===== src/rtl/q_pkg.sv =====
// Shared types and defaults for the Q-flop capture path.
package q_pkg;

    localparam int Q_SYNC_STAGES_DEF = 2;
    localparam int Q_ARM_CYCLES_DEF  = 2;

    typedef enum logic [2:0] {
        ARM,
        SETTLE,
        WAIT_DONE,
        CAPTURE,
        STALL
    } q_cap_state_t;

endpackage


===== src/rtl/q_sync_fifo.sv =====
// DEPTH x W synchronous FIFO with push/pop/count. The head word reads as
// zero while empty, so the output is clean straight out of reset.
module q_sync_fifo #(
    parameter int W     = 8,
    parameter int DEPTH = 4
) (
    input  logic                     clk,
    input  logic                     rst,
    input  logic                     i_push,
    input  logic [W-1:0]             i_wdata,
    input  logic                     i_pop,
    output logic [W-1:0]             o_rdata,
    output logic                     o_valid,
    output logic                     o_full,
    output logic [$clog2(DEPTH):0]   o_count
);

    localparam int AW = $clog2(DEPTH);

    logic [W-1:0]  r_mem [DEPTH];
    logic [AW-1:0] r_wptr;
    logic [AW-1:0] r_rptr;
    logic [AW:0]   r_count;
    logic          w_push;
    logic          w_pop;

    assign o_valid = (r_count != '0);
    assign o_full  = (r_count == (AW+1)'(DEPTH));
    assign w_push  = i_push && !o_full;
    assign w_pop   = i_pop && o_valid;
    assign o_rdata = o_valid ? r_mem[r_rptr] : '0;
    assign o_count = r_count;

    // Storage write; no reset needed since the read side is gated by o_valid.
    always_ff @(posedge clk) begin
        if (!rst && w_push) begin
            r_mem[r_wptr] <= i_wdata;
        end
    end

    // Pointers wrap naturally at DEPTH (power of two); count tracks net push/pop.
    always_ff @(posedge clk) begin
        if (rst) begin
            r_wptr  <= '0;
            r_rptr  <= '0;
            r_count <= '0;
        end else begin
            if (w_push) r_wptr <= r_wptr + 1'b1;
            if (w_pop)  r_rptr <= r_rptr + 1'b1;
            r_count <= r_count + (AW+1)'(w_push) - (AW+1)'(w_pop);
        end
    end

endmodule


===== src/rtl/q_sync_capture.sv =====
// Clocked consumer of a self-timed q_flop bank: synchronizes bank-wide
// completion, captures the resolved word into a FIFO and re-arms the bank.
// Optional watchdog: define Q_SYNC_CAPTURE_TIMEOUT_EN to force a re-arm
// (and raise sticky err) when the bank fails to complete within TIMEOUT.
module q_sync_capture
    import q_pkg::*;
#(
    parameter int W           = 8,
    parameter int DEPTH       = 4,
    parameter int SYNC_STAGES = Q_SYNC_STAGES_DEF,
    parameter int ARM_CYCLES  = Q_ARM_CYCLES_DEF,
    parameter int TIMEOUT     = 64
) (
    input  logic                   clk,
    input  logic                   rst,
    input  logic [W-1:0]           q_ack,
    input  logic [W-1:0]           q_out,
    output logic                   q_rst,
    output logic [W-1:0]           out_data,
    output logic                   out_valid,
    input  logic                   out_ready,
    output logic [$clog2(DEPTH):0] count,
    output logic                   err
);

    localparam int ACW = $clog2(ARM_CYCLES + 1);

    q_cap_state_t           r_state;
    q_cap_state_t           w_next;
    logic [ACW-1:0]         r_arm_cnt;
    logic [SYNC_STAGES-1:0] r_sync;
    logic                   w_sync_ack;
    logic                   w_push;
    logic                   w_full;
    logic                   w_to_hit;

    assign w_sync_ack = r_sync[SYNC_STAGES-1];
    // Held through reset itself so the bank is never left free-running.
    assign q_rst      = rst || (r_state == ARM);

    // Only the AND of all acks crosses the domain; q_out is sampled later,
    // once the bank is known to be holding it.
    always_ff @(posedge clk) begin
        if (rst) r_sync <= '0;
        else     r_sync <= {r_sync[SYNC_STAGES-2:0], &q_ack};
    end

`ifdef Q_SYNC_CAPTURE_TIMEOUT_EN
    localparam int TCW = $clog2(TIMEOUT + 1);
    logic [TCW-1:0] r_to_cnt;

    // Watchdog runs only while waiting on the bank; clears everywhere else.
    always_ff @(posedge clk) begin
        if (rst) begin
            r_to_cnt <= '0;
            err      <= 1'b0;
        end else begin
            if (r_state == SETTLE || r_state == WAIT_DONE) r_to_cnt <= r_to_cnt + 1'b1;
            else                                           r_to_cnt <= '0;
            if (w_to_hit) err <= 1'b1;
        end
    end

    assign w_to_hit = (r_state == SETTLE || r_state == WAIT_DONE) &&
                      (r_to_cnt == TCW'(TIMEOUT - 1));
`else
    logic w_unused_timeout;
    assign w_unused_timeout = (TIMEOUT > 0);
    assign w_to_hit         = 1'b0;
    assign err              = 1'b0;
`endif

    // State register plus arm-pulse length counter.
    always_ff @(posedge clk) begin
        if (rst) begin
            r_state   <= ARM;
            r_arm_cnt <= '0;
        end else begin
            r_state   <= w_next;
            r_arm_cnt <= (r_state == ARM && w_next == ARM) ? r_arm_cnt + 1'b1 : '0;
        end
    end

    // Next-state logic; a watchdog hit overrides everything and drops the sample.
    always_comb begin
        w_next = r_state;
        w_push = 1'b0;
        case (r_state)
            ARM:       if (r_arm_cnt == ACW'(ARM_CYCLES - 1)) w_next = SETTLE;
            SETTLE:    if (!w_sync_ack) w_next = WAIT_DONE;
            WAIT_DONE: if (w_sync_ack) w_next = w_full ? STALL : CAPTURE;
            CAPTURE: begin
                w_push = 1'b1;
                w_next = ARM;
            end
            STALL:     if (!w_full) w_next = CAPTURE;
            default:   w_next = ARM;
        endcase
        if (w_to_hit) w_next = ARM;
    end

    q_sync_fifo #(
        .W     (W),
        .DEPTH (DEPTH)
    ) u_fifo (
        .clk     (clk),
        .rst     (rst),
        .i_push  (w_push),
        .i_wdata (q_out),
        .i_pop   (out_ready),
        .o_rdata (out_data),
        .o_valid (out_valid),
        .o_full  (w_full),
        .o_count (count)
    );

endmodule


===== config.mk =====
export PLATFORM = asap7
export DESIGN_NAME = q_sync_capture
export DESIGN_NICKNAME = d
export VERILOG_FILES = /design/src/rtl/q_pkg.sv /design/src/rtl/q_sync_fifo.sv /design/src/rtl/q_sync_capture.sv
export SDC_FILE = /design/constraint.sdc
export NUM_CORES = 1
export LEC_CHECK = 0
export BUFFER_PORTS_ARGS = -buffer_cell BUFx2_ASAP7_75t_R
export CAP_MARGIN = 40
export CORE_ASPECT_RATIO = 1.4
export CORE_UTILIZATION = 45
export CORNER = BC
export DETAILED_ROUTE_END_ITERATION = 12
export PLACE_DENSITY_LB_ADDON = 0.12
export SLEW_MARGIN = 20
export SYNTH_ARGS = -nofsm -noshare
export SYNTH_HDL_FRONTEND = slang
export SYNTH_HIERARCHICAL = 1
export SYNTH_MINIMUM_KEEP_SIZE = 0
export SYNTH_SLANG_ARGS = --single-unit

===== constraint.sdc =====
# times in ps, capacitances in fF
create_clock -name clk -period 560 [get_ports clk]
set_input_delay 112 -clock clk [delete_from_list [all_inputs] [get_ports clk]]
set_output_delay 112 -clock clk [all_outputs]
set_load 1 [all_outputs]

==> results of run 1 <==
[layout by cell type (no fill, tap or decap), drive strengths merged, types with 2 or more instances in the layout]
cell,count
XOR2,2
AND2,3
AO21,21
NAND2,21
AOI21,2
DFFHQN,48
OA211,19
OA21,28
INV,47
AND4,4
BUF,40
AND3,28
NOR2,8
NOR3,2
OR3,23
[registers in the layout (all words and copies together), names as in the netlist, named ones only]
name	flops
u_fifo/r_mem	32
r_state	3
u_fifo/o_count	3
r_arm_cnt	2
r_sync	2
u_fifo/r_rptr	2
u_fifo/r_wptr	2
[layout make-up]
type                            instances  area [um^2]  area share
Sequential cell                        48         14.0       0.357
Clock buffer                            8        0.991      0.0253
Inverter                               47         2.27      0.0579
Tap cell                               76         2.22      0.0565
Multi-Input combinational cell        169         17.2       0.439
Tie cell                                1       0.0437     0.00111
Timing Repair Buffer                   32         2.49      0.0635
[metrics by stage]
stage	area [um^2]	instances	utilization
3_5_place_dp	38.3	373	0.497
2_1_floorplan	35.8	284	-
3_3_place_gp	38.0	372	0.494
4_1_cts	39.2	381	0.510
5_1_grt	39.2	381	0.510
6_report	39.2	381	0.510
[worst max-delay path: cells and delay by family, from the launching register on]
family                 cells  cell delay, ps
DFF                        1              75
AOI/OAI and AO/OA          2              42
and+or+nand+nor            1               7
buffers and inverters      2              50
[path summary, 6_finish.rpt]
path	endpoint	cells after the start	slack, ps
worst max-delay path	out_data[2]	5	230
worst min-delay path	r_sync[1]$_SDFF_PP0_	1	35
worst max register to register	u_fifo/r_mem[1][4]$_DFFE_PP_	5	338
worst min register to register	r_sync[1]$_SDFF_PP0_	1	35
[cell families after synthesis]
family,count (synthesis),synth area share
AOI/OAI and AO/OA,74,0.223
xor gates and xnor gates,3,0.0138
buffers and inverters,66,0.127
DFF,48,0.391
other,1,0.00122
and+or+nand+nor,92,0.244
[routing by layer]
layer,global-route usage,vias to the layer above
M5,0.0270,0
M7,0,-
M4,0.0212,24
M3,0.138,116
M2,0.150,1273
M1,-,986
M6,0,0
[power by group]
group	internal, mW	switching, mW
registers	0.158	0.0157
clock network	0.0425	0.0433
logic	0.0490	0.0327
total	0.250	0.0917
==> metrics.csv, run 1 <==
stage,metric,value,unit
outcome,outcome,"complete, no violations",
synth,Synth Flop Type,DFFHQNx1,
flow_run,number of max-cap violations,0,
setup_path,Worst EP required,448,ps
timing,max_slew headroom,0.722,
timing,Final period util,0.589,
timing,TNS Setup,0,ps
clock_network,"Clk Latency, worst-skew pair",42,ps
route,DRC,0,
route,drt wl/cell,1.71,um
placement,post-place setup slack,277,ps
floorplan,core area,77.0,um^2
floorplan,Horiz. Die Dim,9.54,um
clock_network,Num CTS Buffers,5,
synth,post-synthesis cell area,35.8,um^2
synth,synthesized area per cell,0.126,um^2
clock_network,Hold Buf Count CTS,0,
timing,Final WS setup,230,ps
cells_and_area,share of layout cells above drive strength 1,0.393,
timing,worst hold-check slack,34.7,ps
cells_and_area,# fillers,434,
synth,main area contributors after synthesis,"DFFHQNx1 (39%), OA21x2 (8.0%), AND3x1 (6.8%), OA211x2 (6.2%), INVx1 (5.0%)",
setup_path,Worst R2R Start,r_state[0]$_SDFF_PP0_,
global_routing,first-pass GRT wire length,1050,um
cells_and_area,Area Overhead vs Synth,9.61,%
power_and_ir_drop,Worst VDD drop,0.00220,V
power_and_ir_drop,Pwr per Cell Area,8700,nW/um^2
clock_network,"CTS clk-pin slew, worst paths",33,ps
setup_path,CP Class,flip-flop to output port,
clock_network,Clock Path Buffers,2,
power_and_ir_drop,total power,0.341,mW
hold_path,hold_sp,r_sync[0]$_SDFF_PP0_,
placement,hpwl dp,486,um
setup_path,largest stage delay on the critical path,75,ps
synth,synth warn,33,
setup_path,CP max stage cell,DFFHQNx1,
setup_path,Worst Setup End Kind,output port,
clock_network,clk root buf,BUFx2,
synth,top cell type's share of synthesized area,0.391,
timing,final hold vios,0,
synth,synthesized flop and latch total,48,
route,Routed M4 length,43,um
route,Max Used Layer,M5,
synth,sequential area share after synthesis,0.391,
timing,Finish-stage setup viols,0,
route,Via Count,2399,
timing,Worst Skew,4.84,ps
clock_network,clk sinks,48,
synth,Mapped Cells,284,
global_routing,largest net degree at the start of global routing,21,
synth,synth cell count leaders,"DFFHQNx1 (48), INVx1 (41), AND3x1 (28), OA21x2 (28)",
synth,most common cell in the netlist,DFFHQNx1,
setup_path,Worst Setup Start Kind,flip-flop,
route,first-pass detailed-route iteration total,4,
clock_network,Setup Buffers After CTS,0,
timing,RSZ-0062 raised after global routing,no,
clock_network,post-CTS sizing,0,
global_routing,vias in the first global route,2219,
timing,Max Slew Vio Count,0,
floorplan,Initial Utilization,0.465,
power_and_ir_drop,Leak,24.9,nW
synth,ys async rst share,0,
synth,largest area contributor in the netlist,DFFHQNx1,
floorplan,IO Pins,33,
hold_path,Hold/Removal Path Class,flip-flop to flip-flop,
clock_network,H-tree depth,2,
clock_network,CTS tree,done,
floorplan,Die ar.,120,um^2
route,Post-DRT Antenna Nets,0,
setup_path,Worst Path Max Fanout,20,
synth,count of cell types in the netlist,37,
timing,Least-Margin Pin Slew,88.8,ps
route,WL M2,260,um
timing,Peak Freq,3.03,GHz
global_routing,global route overflow,0,
cells_and_area,layout net count,323,
cells_and_area,ant diodes,0,
floorplan,Row Count,38,
placement,Port Buffer Count,31,
global_routing,GRT Total Usage,0.0689,
route,DR WL M3,326,um
placement,gpl congestion,0.566,
floorplan,Die Height,12.6,um
route,DRT iter0 DRCs,35,
setup_path,crit path cell chain,BUFx12 -> NAND2x1 -> OA211x2 -> OA21x2 -> BUFx2,
route,final WL,653,um
synth,syn nets,303,
route,DR vias/cell,6.30,
setup_path,Crit path arrival time,218,ps
timing,Period minus WS final,330,ps
Power figures use the tool's default switching activity.
==> run 2: changes to the inputs <==
==> constraint.sdc (replaced) <==
# times in ps, capacitances in fF
create_clock -name clk -period 270 [get_ports clk]
set_input_delay 54 -clock clk [delete_from_list [all_inputs] [get_ports clk]]
set_output_delay 54 -clock clk [all_outputs]
set_load 1 [all_outputs]
==> metrics.csv, run 2 (synthesized netlist as in run 1, its figures left out) <==
stage,metric,value,unit
setup_path,Worst Setup End Kind,output port,
cells_and_area,"most common cell after layout, fill and taps aside",DFFHQNx1,
cells_and_area,max reg flops,32,
setup_path,Crit path arrival time,199,ps
timing,Max Slew Vio Count,0,
timing,RSZ-0062 raised after global routing,no,
clock_network,"CTS clk-pin slew, worst paths",31,ps
global_routing,most used routing layer,M2,
outcome,outcome,"complete, no violations",
floorplan,IO Pins,33,
route,Post-DRT Antenna Nets,0,
route,final WL,688,um
hold_path,WHS Path Cells,2,
timing,Worst Skew,3.69,ps
global_routing,largest net degree at the start of global routing,33,
power_and_ir_drop,Worst VDD drop,0.00422,V
clock_network,CTS tree,done,
timing,final hold vios,0,
timing,Peak Freq,3.96,GHz
clock_network,Num CTS Buffers,5,
power_and_ir_drop,Leak,24.4,nW
cells_and_area,area of the multi-input gates,17.2,um^2
route,Via Count,2396,
timing,TNS Setup,0,ps
cells_and_area,FF/Latch Area,14.0,um^2
setup_path,CP Class,flip-flop to output port,
hold_path,Worst Hold Path EP,r_sync[0]$_SDFF_PP0_,
cells_and_area,share of layout cells above drive strength 1,0.397,
setup_path,"CP delay by family, top",buffers and inverters,
hold_path,hold_sp,q_ack[2],
route,first-pass detailed-route iteration total,4,
setup_path,register-to-register setup slack,58,ps
floorplan,Row Count,38,
timing,Least-Margin Pin Slew,80.0,ps
power_and_ir_drop,Clk pwr share,0.215,
floorplan,Die Height,12.6,um
cells_and_area,Area Overhead vs Synth,9.00,%
cells_and_area,ant diodes,0,
clock_network,Setup Buffers After CTS,0,
hold_path,Hold/Removal Path Class,input pin to flip-flop,
power_and_ir_drop,logic gate share of total power,0.261,
timing,Period minus WS final,253,ps
route,DR vias/cell,6.26,
power_and_ir_drop,Sw Share,0.280,
cells_and_area,final instance area,39.0,um^2
setup_path,Worst EP required,216,ps
setup_path,Worst R2R Start,r_state[1]$_SDFF_PP0_,
floorplan,Initial Utilization,0.465,
power_and_ir_drop,Switching Power,0.190,mW
floorplan,core area,77.0,um^2
global_routing,M3 Resource Use GR,0.148,
setup_path,CP Buf/Inv Count,2,
global_routing,GR Layer Usage M4,0.0229,
route,DRC,0,
setup_path,reg2reg end,u_fifo/r_mem[1][1]$_DFFE_PP_,
placement,gpl congestion,0.542,
setup_path,crit path cell chain,BUFx3 -> NAND2x1 -> OA211x2 -> OA21x2 -> BUFx2,
cells_and_area,Reg with most FFs,u_fifo/r_mem,
power_and_ir_drop,total power,0.678,mW
power_and_ir_drop,Pwr per Cell Area,17400,nW/um^2
clock_network,Clock Path Buffers,2,
route,DRT iter0 DRCs,45,
clock_network,Hold Buf Count CTS,0,
floorplan,Die ar.,120,um^2
power_and_ir_drop,part of the power in registers,0.524,
clock_network,clk sinks,48,
timing,Final period util,0.936,
global_routing,first-pass GRT wire length,1090,um
global_routing,vias in the first global route,2280,
clock_network,"Clk Latency, worst-skew pair",42,ps
placement,DP Area,38.3,um^2
placement,Port Buffer Count,31,
global_routing,GRT Total Usage,0.0716,
setup_path,CP max stage cell,DFFHQNx1,
cells_and_area,layout net count,325,
setup_path,R2R depth,5,
route,drt wl/cell,1.80,um
cells_and_area,# fillers,449,
global_routing,grt M2 use,0.150,
setup_path,Worst Path Max Fanout,32,
floorplan,Horiz. Die Dim,9.54,um
clock_network,H-tree depth,2,
clock_network,clk root buf,BUFx2,
flow_run,number of max-cap violations,0,
setup_path,Worst Setup Start Kind,flip-flop,
setup_path,largest stage delay on the critical path,40,ps
cells_and_area,most frequent cells in the layout,"DFFHQNx1 (48), INVx1 (41), BUFx2 (37)",
timing,Finish-stage setup viols,0,
power_and_ir_drop,cell-internal power,0.488,mW
placement,hpwl dp,505,um
timing,max_slew headroom,0.750,
clock_network,post-CTS sizing,0,
global_routing,global route overflow,0,
-- run 2: cell types whose count changed in the layout (fill, tap and decap cells not counted), sizes merged --
cell	change
BUF	+1
INV	+1
-- run 2: stage by stage --
| step | hold slack (ps) | worst slack, ps | instances | util |
|---|---|---|---|---|
| 3_3_place_gp | 33.9 | 61.8 | 375 | 0.497 |
| 2_1_floorplan | 32.4 | 80.4 | 284 | - |
| 5_1_grt | 16.5 | 7.85 | 383 | 0.507 |
| 3_5_place_dp | 33.4 | 60.7 | 375 | 0.497 |
| 6_report | 19.3 | 17.2 | 383 | 0.507 |
| 4_1_cts | 18.1 | 16.7 | 383 | 0.507 |
-- run 2: worst max-delay path by stage --
stage	cells after the start	slack (ps)	endpoint
after CTS	4	17	out_data[5]
after floorplan	8	80	u_fifo/r_mem[3][0]$_DFFE_PP_
after global placement	5	62	u_fifo/r_mem[1][0]$_DFFE_PP_
after global routing	4	8	out_data[5]
final	5	17	out_data[2]
after detailed placement	5	61	u_fifo/r_mem[1][7]$_DFFE_PP_
-- run 2: final cells by class --
type	instances	area share
tie	1	0.00112
inverter	47	0.0583
multi-input combinational	169	0.442
sequential	48	0.359
timing repair buffer	34	0.0646
clock inverter	1	0.00187
clock buffer	7	0.0172
tap	76	0.0568
-- run 2: per-layer routing --
| layer | wire, um | part of all wire |
|---|---|---|
| M6 | 0 | 0 |
| M4 | 44 | 0.064 |
| M5 | 26 | 0.038 |
| M3 | 350 | 0.51 |
| M2 | 267 | 0.39 |
| M7 | 0 | 0 |
-- run 2: power groups by stage --
stage               clock [mW]  sequential, mW  combinational (mW)
CTS                      0.147           0.356               0.178
global route             0.154           0.358               0.186
floorplan                    0           0.363               0.165
detailed placement           0           0.366               0.177
global placement             0           0.366               0.177
finish                   0.146           0.355               0.177
==> run 3: changes to the inputs <==
--- a/config.mk
+++ b/config.mk
@@ -7,7 +7,7 @@
 export LEC_CHECK = 0
 export BUFFER_PORTS_ARGS = -buffer_cell BUFx2_ASAP7_75t_R
 export CAP_MARGIN = 40
-export CORE_ASPECT_RATIO = 1.4
+export CORE_ASPECT_RATIO = 0.75
 export CORE_UTILIZATION = 45
 export CORNER = BC
 export DETAILED_ROUTE_END_ITERATION = 12
==> metrics.csv, run 3 (synthesized netlist as in run 1, its figures left out) <==
stage,metric,value,unit
outcome,outcome,"complete, no violations",
timing,Final period util,0.943,
cells_and_area,Area Overhead vs Synth,7.17,%
route,DR WL M3,290,um
clock_network,"Clk Latency, worst-skew pair",41,ps
setup_path,crit path cell chain,INVx1 -> OA211x2 -> OA21x2 -> BUFx2,
placement,DP Cell Count,355,
power_and_ir_drop,Pwr per Cell Area,17400,nW/um^2
cells_and_area,"most common cell after layout, fill and taps aside",DFFHQNx1,
floorplan,core area,77.6,um^2
cells_and_area,ant diodes,0,
route,DRC,0,
route,DR vias/cell,6.85,
hold_path,Hold/Removal Path Class,input pin to flip-flop,
floorplan,Horiz. Die Dim,12.3,um
route,first-pass detailed-route iteration total,4,
global_routing,global route overflow,0,
clock_network,clk sinks,48,
route,drt wl/cell,1.87,um
cells_and_area,fin util,0.495,
route,final WL,677,um
hold_path,WHS Path Cells,2,
route,Via Count,2485,
route,DRT iter0 DRCs,97,
cells_and_area,share of layout cells above drive strength 1,0.397,
flow_run,number of max-cap violations,0,
clock_network,Num CTS Buffers,5,
setup_path,Worst Setup Start Kind,flip-flop,
setup_path,largest stage delay on the critical path,60,ps
timing,Period minus WS final,255,ps
setup_path,Worst Path Max Fanout,9,
timing,RSZ-0062 raised after global routing,no,
global_routing,GRT Total Usage,0.0690,
clock_network,Clock Path Buffers,2,
power_and_ir_drop,Worst VDD drop,0.00592,V
hold_path,hold_sp,q_ack[2],
floorplan,IO Pins,33,
timing,Finish-stage setup viols,0,
timing,worst hold-check slack,20.1,ps
global_routing,first-pass GRT wire length,1050,um
clock_network,Hold Buf Count CTS,0,
setup_path,Worst R2R Start,r_state[1]$_SDFF_PP0_,
hold_path,Worst Hold Path EP,r_sync[0]$_SDFF_PP0_,
global_routing,largest net degree at the start of global routing,33,
timing,max_slew headroom,0.735,
placement,hpwl dp,479,um
power_and_ir_drop,Leak,24.3,nW
setup_path,reg2reg end,u_fifo/r_mem[0][2]$_DFFE_PP_,
clock_network,CTS tree,done,
placement,gpl congestion,0.534,
setup_path,Crit path arrival time,201,ps
timing,Least-Margin Pin Slew,84.8,ps
floorplan,Die Height,9.73,um
setup_path,Worst EP required,216,ps
route,Post-DRT Antenna Nets,0,
floorplan,Die ar.,120,um^2
timing,final hold vios,0,
floorplan,Initial Utilization,0.462,
setup_path,CP Class,flip-flop to output port,
cells_and_area,final instance area,38.4,um^2
cells_and_area,layout net count,325,
clock_network,clk root buf,BUFx2,
route,Routed M4 length,44,um
clock_network,"CTS clk-pin slew, worst paths",33,ps
cells_and_area,Reg with most FFs,u_fifo/r_mem,
timing,Worst Skew,3.48,ps
setup_path,CP max stage cell,DFFHQNx1,
cells_and_area,most frequent cells in the layout,"DFFHQNx1 (48), INVx1 (41), BUFx2 (36)",
setup_path,R2R depth,5,
global_routing,vias in the first global route,2196,
placement,DP Area,37.7,um^2
placement,Port Buffer Count,31,
timing,Peak Freq,3.93,GHz
timing,TNS Setup,0,ps
timing,Max Slew Vio Count,0,
cells_and_area,max reg flops,32,
floorplan,Row Count,28,
route,WL M2,321,um
clock_network,H-tree depth,2,
clock_network,post-CTS sizing,0,
cells_and_area,Final Non-Filler Cells,363,
setup_path,register-to-register setup slack,55,ps
setup_path,Worst Setup End Kind,output port,
clock_network,Setup Buffers After CTS,0,
## run 3: cell count changes in the layout (fill, tap and decap cells not counted)
cell	before	now
BUFx4f	0	2
BUFx12	1	0
BUFx2	37	36
## run 3: layout make-up
cell class / count / area, um^2
clock inverter: 1 / 0.0729
timing repair buffer: 34 / 2.52
multi-input combinational: 169 / 17.2
tie: 1 / 0.0437
tap: 56 / 1.63
sequential: 48 / 14.0
clock buffer: 7 / 0.598
fill: 439 / 39.2
inverter: 47 / 2.27
## run 3: critical path: cells and delay by family (launching register included)
kind | cells | cell delay (ps)
AOI/OAI and AO/OA | 2 | 55
buffers and inverters | 2 | 41
DFF | 1 | 60
## run 3: how the worst max path moves through the flow
stage,startpoint,to,slack (ps),depth (start not counted)
global route,flip-flop,out_data[5],8,4
floorplan,r_state[1]$_SDFF_PP0_,u_fifo/r_mem[3][0]$_DFFE_PP_,80,8
finish,flip-flop,out_data[0],15,4
global placement,r_state[1]$_SDFF_PP0_,u_fifo/r_mem[1][5]$_DFFE_PP_,60,5
detailed placement,r_state[1]$_SDFF_PP0_,u_fifo/r_mem[1][2]$_DFFE_PP_,57,5
CTS,flip-flop,out_data[0],16,4
## run 3: through the flow
stage	worst slack, ps	power [mW]
after floorplan	80.4	0.528
after detailed placement	57.4	0.543
after CTS	15.6	0.670
final	15.3	0.669
after global routing	7.62	0.687
after global placement	60.3	0.543
## run 3: routing by layer
layer | part of all wire | GRT usage | vias up
M1 | - | - | 989
M2 | 0.47 | 0.183 | 1352
M5 | 0.031 | 0.0192 | 0
M3 | 0.43 | 0.115 | 109
M4 | 0.065 | 0.0222 | 35
M6 | 0 | 0 | 0
M7 | 0 | 0 | -
## run 3: report_power, final
| group | switching, mW | total [mW] | internal (mW) |
|---|---|---|---|
| registers | 0.0274 | 0.355 | 0.328 |
| clock network | 0.0895 | 0.135 | 0.0453 |
| logic | 0.0755 | 0.178 | 0.103 |
